$ cat src/rtl/dct_pkg.sv
// Shared constants and FSM state encoding for the DCT transpose controller.
package dct_pkg;

    // Columns (and rows) per transpose block.
    localparam int DCT_N     = 8;
    localparam int DCT_IDX_W = $clog2(DCT_N);

    // Two-state sequencer: FILL writes columns into the bank, DRAIN reads rows out.
    typedef logic [0:0] state_t;
    localparam state_t FILL  = 1'b0;
    localparam state_t DRAIN = 1'b1;

endpackage

$ cat src/rtl/dct_onehot_dec.sv
// Enabled binary-to-one-hot decoder that selects one column of the stage-2 bank.
module dct_onehot_dec
    import dct_pkg::*;
#(
    parameter int N = DCT_N
) (
    input  logic                 en_i,
    input  logic [$clog2(N)-1:0] sel_i,
    output logic [N-1:0]         onehot_o
);

    // Drive the selected bit only when enabled; all-zero otherwise.
    always_comb begin
        // NOTE: default every combinational output first so no path leaves it unassigned (no latch).
        onehot_o = '0;
        if (en_i) begin
            onehot_o[sel_i] = 1'b1;
        end
    end

endmodule

$ cat src/rtl/dct_transpose_ctrl.sv
// Sequencer for the stage-2 transpose flip-flop bank: fills eight columns,
// then presents eight rows to stage 3, counting completed blocks.
module dct_transpose_ctrl
    import dct_pkg::*;
#(
    parameter int N     = DCT_N,
    parameter int CNT_W = 16
) (
    input  logic             clk,
    input  logic             rst,
    input  logic             flush,
    input  logic             in_valid,
    output logic             in_ready,
    output logic [N-1:0]     wr_en,
    output logic             out_valid,
    input  logic             out_ready,
    output logic [2:0]       out_row,
    output logic             out_last,
    output logic [CNT_W-1:0] blk_cnt
);

    state_t                  state_q, state_d;
    logic [DCT_IDX_W-1:0]    col_cnt_q, col_cnt_d;
    logic [DCT_IDX_W-1:0]    row_cnt_q, row_cnt_d;
    logic [CNT_W-1:0]        blk_cnt_q, blk_cnt_d;
    logic                    col_acc;
    logic                    row_acc;

    localparam logic [DCT_IDX_W-1:0] LAST_IDX = DCT_IDX_W'(DCT_N - 1);

    // Handshake outputs; a flush cycle blocks both sides of the bank.
    always_comb begin
        in_ready  = (state_q == FILL)  && !flush;
        out_valid = (state_q == DRAIN) && !flush;
        col_acc   = in_valid && in_ready;
        row_acc   = out_valid && out_ready;
        out_row   = row_cnt_q;
        out_last  = out_valid && (row_cnt_q == LAST_IDX);
        blk_cnt   = blk_cnt_q;
    end

    // Column write strobe: one-hot on the current column, only on acceptance.
    dct_onehot_dec #(
        .N (N)
    ) u_wr_dec (
        .en_i     (col_acc),
        .sel_i    (col_cnt_q),
        .onehot_o (wr_en)
    );

    // Next-state logic: flush first, then column acceptance, then row acceptance.
    always_comb begin
        state_d   = state_q;
        col_cnt_d = col_cnt_q;
        row_cnt_d = row_cnt_q;
        blk_cnt_d = blk_cnt_q;
        if (flush) begin
            state_d   = FILL;
            col_cnt_d = '0;
            row_cnt_d = '0;
        end else if (col_acc) begin
            if (col_cnt_q == LAST_IDX) begin
                // Last column lands at this edge, so DRAIN starts on a full bank.
                state_d   = DRAIN;
                col_cnt_d = '0;
                row_cnt_d = '0;
            end else begin
                col_cnt_d = col_cnt_q + 1'b1;
            end
        end else if (row_acc) begin
            if (row_cnt_q == LAST_IDX) begin
                state_d   = FILL;
                row_cnt_d = '0;
                blk_cnt_d = blk_cnt_q + CNT_W'(1);
            end else begin
                row_cnt_d = row_cnt_q + 1'b1;
            end
        end
    end

    // State registers with synchronous active-low reset; reset outranks flush.
    always_ff @(posedge clk) begin
        // NOTE: sequential state uses non-blocking assignments so all registers update together.
        if (!rst) begin
            state_q   <= FILL;
            col_cnt_q <= '0;
            row_cnt_q <= '0;
            blk_cnt_q <= '0;
        end else begin
            state_q   <= state_d;
            col_cnt_q <= col_cnt_d;
            row_cnt_q <= row_cnt_d;
            blk_cnt_q <= blk_cnt_d;
        end
    end

endmodule
$ cat config.mk
export PLATFORM = asap7
export DESIGN_NAME = dct_transpose_ctrl
export DESIGN_NICKNAME = d
export VERILOG_FILES = /design/src/rtl/dct_pkg.sv /design/src/rtl/dct_onehot_dec.sv /design/src/rtl/dct_transpose_ctrl.sv
export SDC_FILE = /design/constraint.sdc
export NUM_CORES = 1
export LEC_CHECK = 0
export ABC_AREA = 1
export ABC_CLOCK_PERIOD_IN_PS = 310
export BUFFER_PORTS_ARGS = -buffer_cell BUFx2_ASAP7_75t_R
export CAP_MARGIN = 25
export CORE_MARGIN = 0.75
export CORE_UTILIZATION = 55
export CORNER = TC
export DETAILED_ROUTE_END_ITERATION = 7
export GPL_ROUTABILITY_DRIVEN = 0
export HOLD_SLACK_MARGIN = 15.0
export MAX_ROUTING_LAYER = M5
export PLACE_DENSITY = 0.89
export SETUP_SLACK_MARGIN = 10.0
export SLEW_MARGIN = 20
export SYNTH_ARGS = -nofsm -noshare
export SYNTH_HDL_FRONTEND = slang
export SYNTH_SLANG_ARGS = --single-unit
$ cat constraint.sdc
# times in ps, capacitances in fF
create_clock -name clk -period 310 [get_ports clk]
set_input_delay 46.5 -clock clk [delete_from_list [all_inputs] [get_ports clk]]
set_output_delay 46.5 -clock clk [all_outputs]
set_load 2 [all_outputs]
$ cat asap7_excerpts/config.mk
# Some lines of asap7/config.mk
# The design's config.mk overrides what is set with ?=.
export DONT_USE_CELLS          = *x1p*_ASAP7* *xp*_ASAP7*
export DONT_USE_CELLS          += SDF* ICG*
export MIN_ROUTING_LAYER       ?= M2
export MIN_CLK_ROUTING_LAYER   ?= M4
export MAX_ROUTING_LAYER       ?= M7
$ cat asap7_excerpts/tech.lef
# Some lines of asap7/lef/asap7_tech_1x_201209.lef
LAYER M2
  TYPE ROUTING ;
  DIRECTION HORIZONTAL ;
  WIDTH 0.018 ;
  PITCH 0.045 0.036 ;
END M2
LAYER M3
  TYPE ROUTING ;
  DIRECTION VERTICAL ;
  PITCH 0.036 ;
  WIDTH 0.018 ;
END M3
LAYER M4
  TYPE ROUTING ;
  DIRECTION HORIZONTAL ;
  PITCH 0.048 ;
  WIDTH 0.024 ;
END M4
LAYER M5
  TYPE ROUTING ;
  DIRECTION VERTICAL ;
  PITCH 0.048 ;
  WIDTH 0.024 ;
END M5
LAYER M6
  TYPE ROUTING ;
  DIRECTION HORIZONTAL ;
  PITCH 0.064 ;
  WIDTH 0.032 ;
END M6
LAYER M7
  TYPE ROUTING ;
  DIRECTION VERTICAL ;
  PITCH 0.064 ;
  WIDTH 0.032 ;
  TYPE ROUTING ;
  DIRECTION VERTICAL ;
END M7
# Some lines of asap7/lef/asap7sc7p5t_28_R_1x_220121a.lef
SITE asap7sc7p5t
  CLASS CORE ;
  SIZE 0.054 BY 0.270 ;
END asap7sc7p5t
$ cat asap7_excerpts/setRC.tcl
# Some lines of asap7/setRC.tcl
# Resistance in kohm and capacitance in fF, per um of wire. Final timing uses extracted values instead.
set_layer_rc -layer M2 -resistance 4.62311E-02 -capacitance 1.84542E-01
set_layer_rc -layer M3 -resistance 3.63251E-02 -capacitance 1.53955E-01
set_layer_rc -layer M4 -resistance 2.03083E-02 -capacitance 1.89434E-01
set_layer_rc -layer M5 -resistance 1.93005E-02 -capacitance 1.71593E-01
set_layer_rc -layer M6 -resistance 1.18619E-02 -capacitance 1.76146E-01
set_layer_rc -layer M7 -resistance 1.25311E-02 -capacitance 1.47030E-01
set_wire_rc -signal -resistance 3.23151E-02 -capacitance 1.73323E-01
set_wire_rc -clock -resistance 5.13971E-02 -capacitance 1.44549E-01
$ cat asap7_excerpts/cells.lib
/* An excerpt, not the whole library; the values are those that the flow read. It holds, for a
   selection of cell families, the type with the most instances after synthesis of the first run. It
   also covers part of the worst setup path after layout of the first run. Delay tables are given
   for some arcs of that path, cut to the rows and columns near its slews and loads. All files have
   the units and conditions of the first. Everything else is left out. */
/* asap7/lib/NLDM/asap7sc7p5t_INVBUF_RVT_TT_nldm_220122.lib.gz */
library (asap7sc7p5t_INVBUF_RVT_TT_nldm_211120) {
  delay_model : table_lookup;
  capacitive_load_unit (1,ff);
  leakage_power_unit : "1pW";
  time_unit : "1ps";
  voltage_unit : "1V";
  nom_temperature : 25;
  nom_voltage : 0.7;
  operating_conditions (PVT_0P7V_25C) {
    process : 1;
    temperature : 25;
    voltage : 0.7;
  }
  lu_table_template (delay_template_7x7_x1) {
    variable_1 : input_net_transition;
    variable_2 : total_output_net_capacitance;
  }
  cell (BUFx2_ASAP7_75t_R) {
    area : 0.0729;
    pin (Y) {
      direction : output;
      function : "A";
      max_capacitance : 92.16;
      timing () {
        related_pin : "A";
        timing_sense : positive_unate;
        timing_type : combinational;
        cell_rise (delay_template_7x7_x1) {
          index_1 ("10, 20, 40");
          index_2 ("1.44, 2.88");
          values ( \
            "18.9382, 22.2233", \
            "22.2077, 25.515", \
            "27.6291, 31.04" \
          );
        }
      }
    }
    pin (A) {
      direction : input;
      capacitance : 0.534279;
      rise_capacitance : 0.534279;
      fall_capacitance : 0.53423;
    }
  }
  cell (INVx1_ASAP7_75t_R) {
    area : 0.04374;
    leakage_power () {
      value : 51.1588;
    }
    pin (Y) {
      direction : output;
      function : "!A";
      max_capacitance : 46.08;
      timing () {
        related_pin : "A";
        timing_sense : negative_unate;
        timing_type : combinational;
        cell_fall (delay_template_7x7_x1) {
          index_1 ("20, 40");
          index_2 ("0.72, 1.44, 2.88");
          values ( \
            "10.1061, 13.3743, 18.4017", \
            "13.269, 17.8226, 24.5832" \
          );
        }
      }
    }
    pin (A) {
      direction : input;
      capacitance : 0.619928;
      rise_capacitance : 0.619928;
      fall_capacitance : 0.619647;
    }
  }
}
/* asap7/lib/NLDM/asap7sc7p5t_SEQ_RVT_TT_nldm_220123.lib */
library (asap7sc7p5t_SEQ_RVT_TT_nldm_220123) {
  lu_table_template (delay_template_7x7) {
    variable_1 : input_net_transition;
    variable_2 : total_output_net_capacitance;
  }
  cell (DFFHQNx1_ASAP7_75t_R) {
    area : 0.2916;
    leakage_power () {
      value : 229.737;
    }
    pin (QN) {
      direction : output;
      function : "IQN";
      max_capacitance : 46.08;
    }
    pin (CLK) {
      direction : input;
      capacitance : 0.474736;
      rise_capacitance : 0.474467;
      fall_capacitance : 0.474736;
    }
    pin (D) {
      direction : input;
      capacitance : 0.558822;
      rise_capacitance : 0.558822;
      fall_capacitance : 0.555706;
    }
    ff (IQN,IQNN) {
      clocked_on : "CLK";
      next_state : "!D";
    }
  }
  cell (DFFHQNx2_ASAP7_75t_R) {
    area : 0.30618;
    pin (QN) {
      direction : output;
      function : "IQN";
      max_capacitance : 92.16;
      timing () {
        related_pin : "CLK";
        timing_sense : non_unate;
        timing_type : rising_edge;
        cell_rise (delay_template_7x7) {
          index_1 ("20, 40");
          index_2 ("1.44, 2.88");
          values ( \
            "59.1158, 64.8046", \
            "64.5483, 70.2242" \
          );
        }
      }
    }
    pin (CLK) {
      direction : input;
      capacitance : 0.474859;
      rise_capacitance : 0.474859;
      fall_capacitance : 0.474516;
    }
    pin (D) {
      direction : input;
      capacitance : 0.559029;
      rise_capacitance : 0.559029;
      fall_capacitance : 0.555874;
    }
    ff (IQN,IQNN) {
      clocked_on : "CLK";
      next_state : "!D";
    }
  }
}
/* asap7/lib/NLDM/asap7sc7p5t_SIMPLE_RVT_TT_nldm_211120.lib.gz */
library (asap7sc7p5t_SIMPLE_RVT_TT_nldm_211120) {
  lu_table_template (delay_template_7x7_x1) {
    variable_1 : input_net_transition;
    variable_2 : total_output_net_capacitance;
  }
  cell (AND3x1_ASAP7_75t_R) {
    area : 0.08748;
    leakage_power () {
      value : 100.76;
    }
    pin (Y) {
      direction : output;
      function : "(A * B * C)";
      max_capacitance : 46.08;
      timing () {
        related_pin : "A";
        timing_sense : positive_unate;
        timing_type : combinational;
        cell_rise (delay_template_7x7_x1) {
          index_1 ("10, 20, 40");
          index_2 ("0.72, 1.44, 2.88");
          values ( \
            "23.199, 27.0287, 33.423", \
            "26.0651, 29.7847, 36.242", \
            "30.938, 34.7693, 41.3084" \
          );
        }
      }
    }
    pin (A) {
      direction : input;
      capacitance : 0.589755;
      rise_capacitance : 0.589102;
      fall_capacitance : 0.589755;
    }
    pin (B) {
      direction : input;
      capacitance : 0.553015;
      rise_capacitance : 0.553015;
      fall_capacitance : 0.541101;
    }
    pin (C) {
      direction : input;
      capacitance : 0.55229;
      rise_capacitance : 0.55229;
      fall_capacitance : 0.539277;
    }
  }
  cell (NAND2x1_ASAP7_75t_R) {
    area : 0.08748;
    leakage_power () {
      value : 91.2355;
    }
    pin (Y) {
      direction : output;
      function : "(!A) + (!B)";
      max_capacitance : 46.08;
    }
    pin (A) {
      direction : input;
      capacitance : 0.990183;
      rise_capacitance : 0.990183;
      fall_capacitance : 0.953971;
    }
    pin (B) {
      direction : input;
      capacitance : 0.990331;
      rise_capacitance : 0.988843;
      fall_capacitance : 0.990331;
    }
  }
  cell (NOR2x1_ASAP7_75t_R) {
    area : 0.08748;
    leakage_power () {
      value : 82.0628;
    }
    pin (Y) {
      direction : output;
      function : "(!A * !B)";
      max_capacitance : 46.08;
      timing () {
        related_pin : "B";
        timing_sense : negative_unate;
        timing_type : combinational;
        cell_rise (delay_template_7x7_x1) {
          index_1 ("5, 10, 20");
          index_2 ("1.44, 2.88");
          values ( \
            "11.1629, 16.8677", \
            "12.7294, 18.3724", \
            "15.8252, 21.623" \
          );
        }
      }
    }
    pin (A) {
      direction : input;
      capacitance : 1.00136;
      rise_capacitance : 0.963743;
      fall_capacitance : 1.00136;
    }
    pin (B) {
      direction : input;
      capacitance : 1.01718;
      rise_capacitance : 1.01718;
      fall_capacitance : 1.01471;
    }
  }
}
Word-level counts from Yosys, hierarchy flattened
Index checks and enable logic that the tools add are counted.
W data, S select, Z words.

word-level totals
  output and inout port bits = 30
  register bits after elaboration = 23
  word-level logic and storage cells = 41
  input port bits = 5

cells by class
  equal/unequal tests = 3
  reductions and logical operators = 13
  bitwise gates (word level) = 4
  $add $sub $neg = 3
  multiplexer cells = 12
  $lt $le $gt $ge = 2

operator list
  cell                     count
  $add A16 B1 Y16 const B  1
  $mux W3                  5
  $mux W8                  1
  $add A3 B1 Y3 const B    2
  $eq A3 B3 Y1 const B     2
  $logic_and A1 B1 Y1      6
  $mux W1                  5
  $lt A3 B4 Y1 const B     1
  $not A1 Y1               4
  $reduce_and A4 Y1        1
  $reduce_bool A2 Y1       2
  $demux W1 S3             1
  $ge A3 B1 Y1 const B     1
  $reduce_and A3 Y1        1
  $ne A2 B1 Y1 const B     1
  $reduce_and A2 Y1        1
  $reduce_or A2 Y1         1
  $logic_not A1 Y1         1

Depth between registers and ports, before layout
Gate-level depths: netlist of the first run.

  depth after elaboration = 5
  gate-level depth with buffers = 7
  gate-level depth less buffers = 6

Modules after synthesis
From an unflattened synthesis of the first run, not the netlist that was laid out.

unflattened totals
  cells, all modules = 189
  area, all modules = 22.716 µm²

by module, submodules not included
  module              cells each  times used  area each (µm²)  sequential area each (µm²)
  dct_transpose_ctrl  172         1           21.039           6.707
  dct_onehot_dec      17          1           1.677            0.000

Least setup slack after synthesis of the first run
OpenSTA, ideal clock, no wires.

  path type = register to register
  start point = register row_cnt_q[0] (netlist: out_row[0])
  end point = register blk_cnt_q[15] (netlist: blk_cnt[15])
  library setup time = 20.4 ps
  stages on the path, launching flop included = 7
  arrival = 207.6 ps
  data required time = 289.6 ps
  setup slack = 82.0 ps
  period minus slack after synthesis = 228.0 ps
  buffers on the path = 0
  cells stage by stage = DFFHQNx1 -> NOR2x1 -> NAND2x2 -> NOR2x2 -> NAND3x1 -> OAI21x1 -> NOR2x2

between the ends
  word-level cells in the longest chain between the ends = 2

ends and longest elaborated chain
  what                                RTL line                  text
  start, declared                     dct_transpose_ctrl.sv:24  logic [DCT_IDX_W-1:0] row_cnt_q, row_cnt_d;
  start signal, assigned              dct_transpose_ctrl.sv:92  row_cnt_q <= row_cnt_d;
  $eq A3 B3 Y1                        dct_transpose_ctrl.sv:71  if (row_cnt_q == LAST_IDX) begin
  $reduce_and A4 Y1 (no source line)  -
  end signal, assigned                dct_transpose_ctrl.sv:93  blk_cnt_q <= blk_cnt_d;
  end, declared                       dct_transpose_ctrl.sv:25  logic [CNT_W-1:0] blk_cnt_q, blk_cnt_d;

No other way between the ends.
A chain may end at the register's enable or synchronous reset.

Worst setup path in the final report of the first run
  start point = register state_q
  end point = output wr_en[1]

between the ends
  word-level cells in the longest chain between the ends = 4

ends and longest elaborated chain
  what                    RTL line                  text
  start, declared         dct_transpose_ctrl.sv:22  state_t state_q, state_d;
  start signal, assigned  dct_transpose_ctrl.sv:90  state_q <= state_d;
  $not A1 Y1              dct_transpose_ctrl.sv:33  in_ready = (state_q == FILL) && !flush;
  $logic_and A1 B1 Y1     dct_transpose_ctrl.sv:33
  $logic_and A1 B1 Y1     dct_transpose_ctrl.sv:35  col_acc = in_valid && in_ready;
  $mux W8                 dct_onehot_dec.sv:16      if (en_i) begin
  end, declared           dct_transpose_ctrl.sv:14  output logic [N-1:0] wr_en,

No other way between the ends.

Use of the excerpt's cells after synthesis of the first run
instances and area
  cell type         count  area of all instances (µm²)
  INVx1             26     1.137
  NOR2x1            25     2.187
  DFFHQNx1          23     6.707
  NAND2x1           18     1.575
  AND3x1            12     1.050
  BUFx2             1      0.073
  other types (18)  70     8.442
  all cells         175    21.170

Slew, load and delay along the final worst setup path of the first run
Loads are pin plus wire capacitance. Wire resistance can move a delay away from a plain table lookup.

launch
  path type = register to output
  launch clock arrival = 48.1 ps

arc by arc
  cell type  pins       transitions   wire delay to the input (ps)  input transition (ps)  output load (fF)  cell delay (ps)  arrival at the output (ps)
  DFFHQNx2   CLK -> QN  rise -> rise  0.0                           38.7                   2.16              67.0             115.0
  INVx1      A -> Y     rise -> fall  0.2                           25.1                   1.99              16.5             131.7
  NOR2x1     B -> Y     fall -> rise  0.1                           19.5                   1.88              17.4             149.2
  AND3x1     A -> Y     rise -> rise  0.1                           23.2                   2.07              33.3             182.6
  AND3x1     A -> Y     rise -> rise  0.3                           25.1                   0.61              26.7             209.6
  BUFx2      A -> Y     rise -> rise  0.0                           12.4                   2.28              21.5             231.2

at the end point
  arrival = 231.4 ps
  data required time = 263.5 ps
  setup slack = 32.1 ps

==> out/qor.csv, run 1 <==
metric;value;unit
outcome;completed;
CTS tree;done;
Max Root-Sink Buffers;2;
Worst Hold End;blk_cnt[7];
worst hold margin;29.7;ps
Main synth FF type;DFFHQNx1;
CTS clk-pin slew, worst paths;40;ps
largest family of logic cells by synthesized area;simple AND/OR/NAND/NOR gates;
DRT Pass-1 Iters;2;
most common cell in the synthesized netlist;INVx1;
simple-gate portion of the synthesized area;0.465;
H-tree depth;1;
Synth Cell Area;21.2;um2
worst-skew pair later-pin latency;49;ps
Tot Pwr;137;uW
Leak;0.0217;uW
R2R depth;6;
vias in the first global route;1489;
worst-path fanout max;3;
Adder-Cell Fraction of Synth Area;0;
Max VDD drop;2110;uV
vias per cell;5.84;
GRT Overall Usage;0.105;
internal power;104;uW
critical path required time;264;ps
drt wl/cell;1.39;um
# DRC;0;
RSZ-0062 raised after global routing;no;
r2r startpoint;out_row[0];
cell accounting for the most synthesized area;DFFHQNx1;
R2R Setup Slk;62;ps
# diodes;0;
row cnt;22;
synth top area cells;DFFHQNx1 (32%), NOR2x1 (10%), NAND2x1 (7.4%);
Area after DPL;24.8;um2
critical path arrival;231;ps
Worst setup EP type;output pin;
Hold Crit Class;input port to register;
max-cap viol count;0;
post-synthesis xor/xnor area fraction;0;
Syn. warnings;1;
post-synth cell types;24;
Layout area overhead;18.9;%
vias;1495;
relative slew slack;0.754;
Ports;35;
first-pass GRT wire length;619;um
die area;59.4;um2
clock share of power;0.292;
Final nets;218;
Gate Count Post-Synth;175;
Die X;7.70;um
CORE AREA;36.6;um2
share of the synthesized area in the top cell type;0.317;
Final Slew Violations;0;
Commonest cells post-synth;INVx1 (26), NOR2x1 (25), DFFHQNx1 (23), NAND2x1 (18), AND3x1 (12);
Psw;33.1;uW
number of hold buffers added after cts;0;
Starting DRT DRC Count;37;
WHS Path Cells;3;
die extent in y;7.70;um
Congestion Overflow GR;0;
Tcrit/Tclk final;0.897;
Setup TNS;0;ps
kind of critical path;register to output pin;
Avg Cell Area, Syn;0.121;um2
number of port buffers;34;
Synth Register Bits;23;
Initial Utilization;0.579;
startpoint types;register;
fraction of layout cells with a size suffix above 1;0.340;
power per cell area;5430;nW/um2
Post-DP HPWL;291;um
upper clock frequency limit;3600;MHz
root buffer cell;BUFx2;
Async S/R FF share, synth;0;
FF-to-FF End;blk_cnt[15];
Fin. Hold Viols;0;
Reg power frac;0.639;
post-layout util;0.689;
Antenna Nets Post-Route;0;
register area share after synthesis;0.317;
Worst Max-Slew Pin Slew;78.8;ps
final setup vio count;0;
post-synthesis compound-gate area fraction;0.149;
Post-Syn Nets;180;
Num CTS Buffers;3;
Tmin final;278;ps
Hold Startpoint;rst;
CTS sink count;23;
clock skew;4.27;ps
Net Sw Frac;0.242;
total wire length;356;um
design area;25.2;um2
largest net degree at the start of global routing;13;
Gate power share;0.069;
[placed cells by master, fill, tap and decap left out]
cell | Yosys | routed
AND2x2 | 9 | 9
AND2x4 | 2 | 2
AND3x1 | 12 | 11
AND3x2 | 0 | 1
AND4x1 | 3 | 3
AO21x1 | 8 | 8
AOI211x1 | 1 | 1
AOI21x1 | 8 | 8
AOI221x1 | 1 | 1
BUFx2 | 1 | 38
BUFx3 | 1 | 1
DFFHQNx1 | 23 | 22
DFFHQNx2 | 0 | 1
INVx1 | 26 | 26
INVx2 | 3 | 3
NAND2x1 | 18 | 18
NAND2x2 | 5 | 5
NAND3x1 | 5 | 5
NOR2x1 | 25 | 25
NOR2x2 | 8 | 8
NOR3x1 | 3 | 3
NOR3x2 | 1 | 1
OA211x2 | 1 | 1
OA21x2 | 2 | 2
OAI21x1 | 7 | 7
OR3x1 | 2 | 2
[state kept, by name, summed over array words and instances, names as in the netlist]
signal,flops
state_q,1
out_row,3
blk_cnt,16
col_cnt_q,3
[through the flow]
stage / setup WS [ps] / cells
2_1_floorplan: 82.0 / 175
4_1_cts: 10.6 / 255
6_report: 32.1 / 256
5_1_grt: 22.4 / 256
3_5_place_dp: 54.0 / 251
3_3_place_gp: 60.6 / 251
[worst max-delay path: stages (launching register included)]
cell and delay (ps):
DFFHQNx2 67, INVx1 17, NOR2x1 17, AND3x1 33
AND3x1 27, BUFx2 22
[metal layers]
layer / wire, um / global-route usage / vias to the layer above
M2: 140 / 0.180 / 775
M7: 0 / - / -
M5: 12 / 0.0248 / 0
M4: 26 / 0.0206 / 21
M3: 177 / 0.165 / 72
M1: - / - / 627
M6: 0 / - / 0
[layout make-up]
cell class,count,area (um2)
sequential,23,6.72
clock buffer,4,0.292
inverter,29,1.31
tap,44,1.28
multi-input combinational,121,13.0
timing repair buffer,35,2.57
fill,190,11.4
[kinds of logic (layout without fill, tap and decap cells)]
| group | after synthesis | in the layout |
|---|---|---|
| simple gates | 93 | 93 |
| buf+inv | 31 | 68 |
| compound gates | 28 | 28 |
| flops | 23 | 23 |
[power groups by stage]
stage	clock, uW	sequential, uW	combinational, uW
floorplan	0	91.4	7.19
global placement	0	91.5	9.35
detailed placement	0	91.5	9.51
CTS	40.1	87.4	9.58
global route	42.6	87.4	10.0
finish	39.9	87.4	9.49
[worst max-delay path by stage]
stage	start	endpoint	slack, ps	depth (start not counted)
after floorplan	out_row[0]	blk_cnt[15]	82	6
after global placement	flush	wr_en[3]	61	6
after detailed placement	rst	out_row[2]	54	6
after CTS	state_q	wr_en[1]	11	5
after global routing	state_q	wr_en[1]	22	5
final	state_q	wr_en[1]	32	5
[repair_timing]
item / 4_1_cts / 5_1_grt
endpoints found under the setup margin: 1 / 3
setup buffers: 0 / 1
hold endpoints to repair: 0 / 0
resized for setup: 1 / 1
Power figures use the tool's default switching activity.
==> run 2, diff against run 1 <==
--- a/config.mk
+++ b/config.mk
@@ -8,14 +8,12 @@
 export ABC_AREA = 1
 export ABC_CLOCK_PERIOD_IN_PS = 310
 export BUFFER_PORTS_ARGS = -buffer_cell BUFx2_ASAP7_75t_R
-export CAP_MARGIN = 25
-export CORE_MARGIN = 0.75
+export CAP_MARGIN = 30
 export CORE_UTILIZATION = 55
 export CORNER = TC
 export DETAILED_ROUTE_END_ITERATION = 7
 export GPL_ROUTABILITY_DRIVEN = 0
 export HOLD_SLACK_MARGIN = 15.0
-export MAX_ROUTING_LAYER = M5
 export PLACE_DENSITY = 0.89
 export SETUP_SLACK_MARGIN = 10.0
 export SLEW_MARGIN = 20
==> out/qor.csv, run 2 (synthesized netlist as in run 1, its figures left out) <==
metric;value;unit
power per cell area;5810;nW/um2
Setup TNS;0;ps
Max VDD drop;2340;uV
Hold Crit Class;input port to register;
worst-skew pair later-pin latency;49;ps
most frequent cells in the layout;BUFx2 (37), INVx1 (26), NOR2x1 (25);
# diodes;0;
commonest non-fill, non-tap cell in the layout;BUFx2;
Fin. Hold Viols;0;
Congestion Overflow GR;0;
first-pass GRT wire length;589;um
vias;1469;
GRT Overall Usage;0.0662;
worst-path fanout max;3;
Tmin final;281;ps
fraction of layout cells with a size suffix above 1;0.335;
largest net degree at the start of global routing;14;
CORE AREA;36.6;um2
Num CTS Buffers;3;
Ports;35;
Worst setup EP type;output pin;
Starting DRT DRC Count;23;
critical path arrival;235;ps
drt wl/cell;1.33;um
relative slew slack;0.762;
die extent in y;8.20;um
# DRC;0;
upper clock frequency limit;3550;MHz
CTS sink count;23;
placed insts;251;
RSZ-0062 raised after global routing;no;
H-tree depth;1;
dpl ws;58.8;ps
clock skew;4.96;ps
number of hold buffers added after cts;0;
Final nets;218;
row cnt;22;
number of port buffers;34;
CTS tree;done;
CTS clk-pin slew, worst paths;40;ps
Antenna Nets Post-Route;0;
DRT Pass-1 Iters;2;
vias in the first global route;1450;
startpoint types;register;
Final Slew Violations;0;
final setup vio count;0;
total wire length;341;um
Initial Utilization;0.579;
kind of critical path;register to output pin;
die area;67.3;um2
Tcrit/Tclk final;0.908;
Post-DP HPWL;284;um
root buffer cell;BUFx2;
vias per cell;5.74;
Die X;8.20;um
Layout area overhead;19.5;%
outcome;completed;
Finished Layout Cells;256;
critical path required time;264;ps
Leak;0.0219;uW
Final WS setup;28.6;ps
Worst Max-Slew Pin Slew;76.1;ps
Largest register FFs;16;
Max Root-Sink Buffers;2;
max-cap viol count;0;
## run 2: layout make-up
class,count,area (um2)
multi-input combinational,121,13.0
clock buffer,4,0.423
tap,44,1.28
sequential,23,6.71
inverter,29,1.31
timing repair buffer,35,2.57
fill,210,11.3
## run 2: what timing repair did
item                                   4_1_cts  5_1_grt
setup endpoints to repair                    4        0
gates resized for setup                      1        0
setup buffers                                1        0
endpoints found under the hold margin        0        0
## run 2: per-layer routing
layer  vias up  GRT usage  wire (um)
M2         754      0.146        132
M3          67      0.129        164
M7           -          0          0
M4          21     0.0270         33
M1         627          -          -
M6           0          0          0
M5           0     0.0219         11
## run 2: path summary, 6_finish.rpt
check	start	to	slack, ps	cells after the start
max	state_q	wr_en[1]	29	5
min	rst	blk_cnt[7]	31	3
min reg2reg	blk_cnt[1]	blk_cnt[1]	67	1
max reg2reg	out_row[0]	blk_cnt[15]	61	6
## run 2: worst max-delay path, stage by stage (launching register included)
cell	delay, ps
DFFHQNx1	67
INVx1	18
NOR2x1	18
AND3x1	34
AND3x1	27
BUFx2	21
## run 2: where the power goes
group,switching [uW],internal (uW)
sequential,0.260,87.1
combinational,6.13,3.27
clock,26.7,23.5
## run 2: metrics by stage
step | area [um2] | power [uW] | utilization | hold slack (ps)
floorplan | 21.2 | 98.6 | - | 61.9
global placement | 24.8 | 101 | 0.677 | 66.8
detailed placement | 24.8 | 101 | 0.677 | 68.7
CTS | 25.3 | 148 | 0.692 | 29.9
global route | 25.3 | 150 | 0.692 | 29.3
finish | 25.3 | 147 | 0.692 | 30.6
==> run 3, diff against run 2 <==
--- a/config.mk
+++ b/config.mk
@@ -14,7 +14,7 @@
 export DETAILED_ROUTE_END_ITERATION = 7
 export GPL_ROUTABILITY_DRIVEN = 0
 export HOLD_SLACK_MARGIN = 15.0
-export PLACE_DENSITY = 0.89
+export PLACE_DENSITY_LB_ADDON = 0.2
 export SETUP_SLACK_MARGIN = 10.0
 export SLEW_MARGIN = 20
 export SYNTH_ARGS = -nofsm -noshare
==> constraint.sdc (replaced) <==
# times in ps, capacitances in fF
create_clock -name clk -period 310 [get_ports clk]
set_input_delay 46.5 -clock clk [delete_from_list [all_inputs] [get_ports clk]]
set_output_delay 46.5 -clock clk [all_outputs]
set_load 10 [all_outputs]
==> out/qor.csv, run 3 (synthesized netlist as in run 1, its figures left out) <==
metric;value;unit
Max VDD drop;2180;uV
Antenna Nets Post-Route;0;
CP cell instances;INVx1 -> NOR2x1 -> AND3x1 -> AND3x1 -> BUFx3;
outcome;completed;
most frequent cells in the layout;BUFx2 (35), INVx1 (26), NOR2x1 (25);
final setup vio count;0;
Largest register FFs;16;
Hold Crit Class;input port to register;
Final nets;218;
die extent in y;8.20;um
worst hold margin;30.8;ps
upper clock frequency limit;3420;MHz
startpoint types;register;
relative slew slack;0.760;
# diodes;0;
Area after DPL;24.8;um2
Congestion Overflow GR;0;
Setup TNS;0;ps
drt wl/cell;1.39;um
Critical Path Max Stage Delay;65;ps
RSZ-0062 raised after global routing;yes;
critical path required time;264;ps
Layout area overhead;19.1;%
Worst path most repeated cell;AND3x1;
power per cell area;5470;nW/um2
kind of critical path;register to output pin;
worst-skew pair later-pin latency;48;ps
vias per cell;5.77;
DRT Pass-1 Iters;4;
max-cap viol count;0;
Tmin final;292;ps
grt M4 use;0.0240;
Final Slew Violations;0;
GRT Overall Usage;0.0690;
largest net degree at the start of global routing;13;
M2 Resource Use GR;0.146;
CORE AREA;36.6;um2
worst-path fanout max;3;
CTS tree;done;
Tcrit/Tclk final;0.943;
vias in the first global route;1465;
crit path max-delay cell type;DFFHQNx1;
Initial Utilization;0.579;
row cnt;22;
fraction of layout cells with a size suffix above 1;0.335;
Die X;8.20;um
# DRC;0;
post-layout util;0.689;
GR Util M3;0.140;
GRT busiest layer;M2;
number of hold buffers added after cts;0;
H-tree depth;1;
number of port buffers;34;
root buffer cell;BUFx2;
Leak;0.0218;uW
Fin. Hold Viols;0;
Ports;35;
vias;1478;
CTS clk-pin slew, worst paths;39;ps
Post-DP HPWL;295;um
Worst setup EP type;output pin;
Num CTS Buffers;3;
Starting DRT DRC Count;48;
commonest non-fill, non-tap cell in the layout;BUFx2;
fill cell count;217;
clock skew;4.56;ps
Max Root-Sink Buffers;2;
CTS sink count;23;
critical path arrival;246;ps
Worst Max-Slew Pin Slew;76.8;ps
die area;67.3;um2
total wire length;357;um
Tot Pwr;138;uW
design area;25.2;um2
first-pass GRT wire length;607;um
==> run 3: area by class of cell <==
type,instances,area [um2],area share
timing repair buffer,35,2.61,0.104
clock buffer,4,0.292,0.0116
multi-input combinational,121,13.0,0.516
tap,44,1.28,0.0509
sequential,23,6.71,0.266
inverter,29,1.31,0.0521
==> run 3: stage by stage <==
| step | std cells | setup WS (ps) |
|---|---|---|
| 6_report | 256 | 17.6 |
| 5_1_grt | 256 | 9.10 |
| 4_1_cts | 256 | 12.5 |
| 3_3_place_gp | 251 | 46.5 |
| 2_1_floorplan | 175 | 14.4 |
| 3_5_place_dp | 251 | 42.1 |
==> run 3: worst paths after layout <==
kind / startpoint / to / slack (ps) / cells past startpoint
setup / recovery: state_q / wr_en[2] / 18 / 5
hold / removal: rst / blk_cnt[7] / 31 / 3
setup reg to reg: out_row[0] / blk_cnt[15] / 67 / 6
hold reg to reg: blk_cnt[1] / blk_cnt[1] / 65 / 1
==> run 3: power breakdown <==
part	internal, uW	switching (uW)	leakage [uW]	total, uW
combinational	3.40	7.87	0.0165	11.3
sequential	87.1	0.263	0.00503	87.4
clock	13.2	26.0	0.000273	39.2
total	104	34.1	0.0218	138
==> run 3: critical path, delay by kind of cell, from the launching register on <==
family / cells / cell delay (ps)
buffers and inverters: 2 / 48
flip-flops: 1 / 65
AND/OR/NAND/NOR: 3 / 83
==> run 3: timing repair <==
| item | CTS | global route |
|---|---|---|
| setup endpoints to repair | 8 | 3 |
| gates resized for setup | 1 | 3 |
| hold endpoints to repair | 0 | 0 |
| setup buffers | 1 | 0 |
| cloned | 0 | 0 |
==> run 3: routing by layer <==
| metal | up-vias | routed length, um |
|---|---|---|
| M4 | 21 | 28 |
| M1 | 627 | - |
| M3 | 60 | 175 |
| M7 | - | 0 |
| M5 | 0 | 13 |
| M6 | 0 | 0 |
| M2 | 770 | 139 |
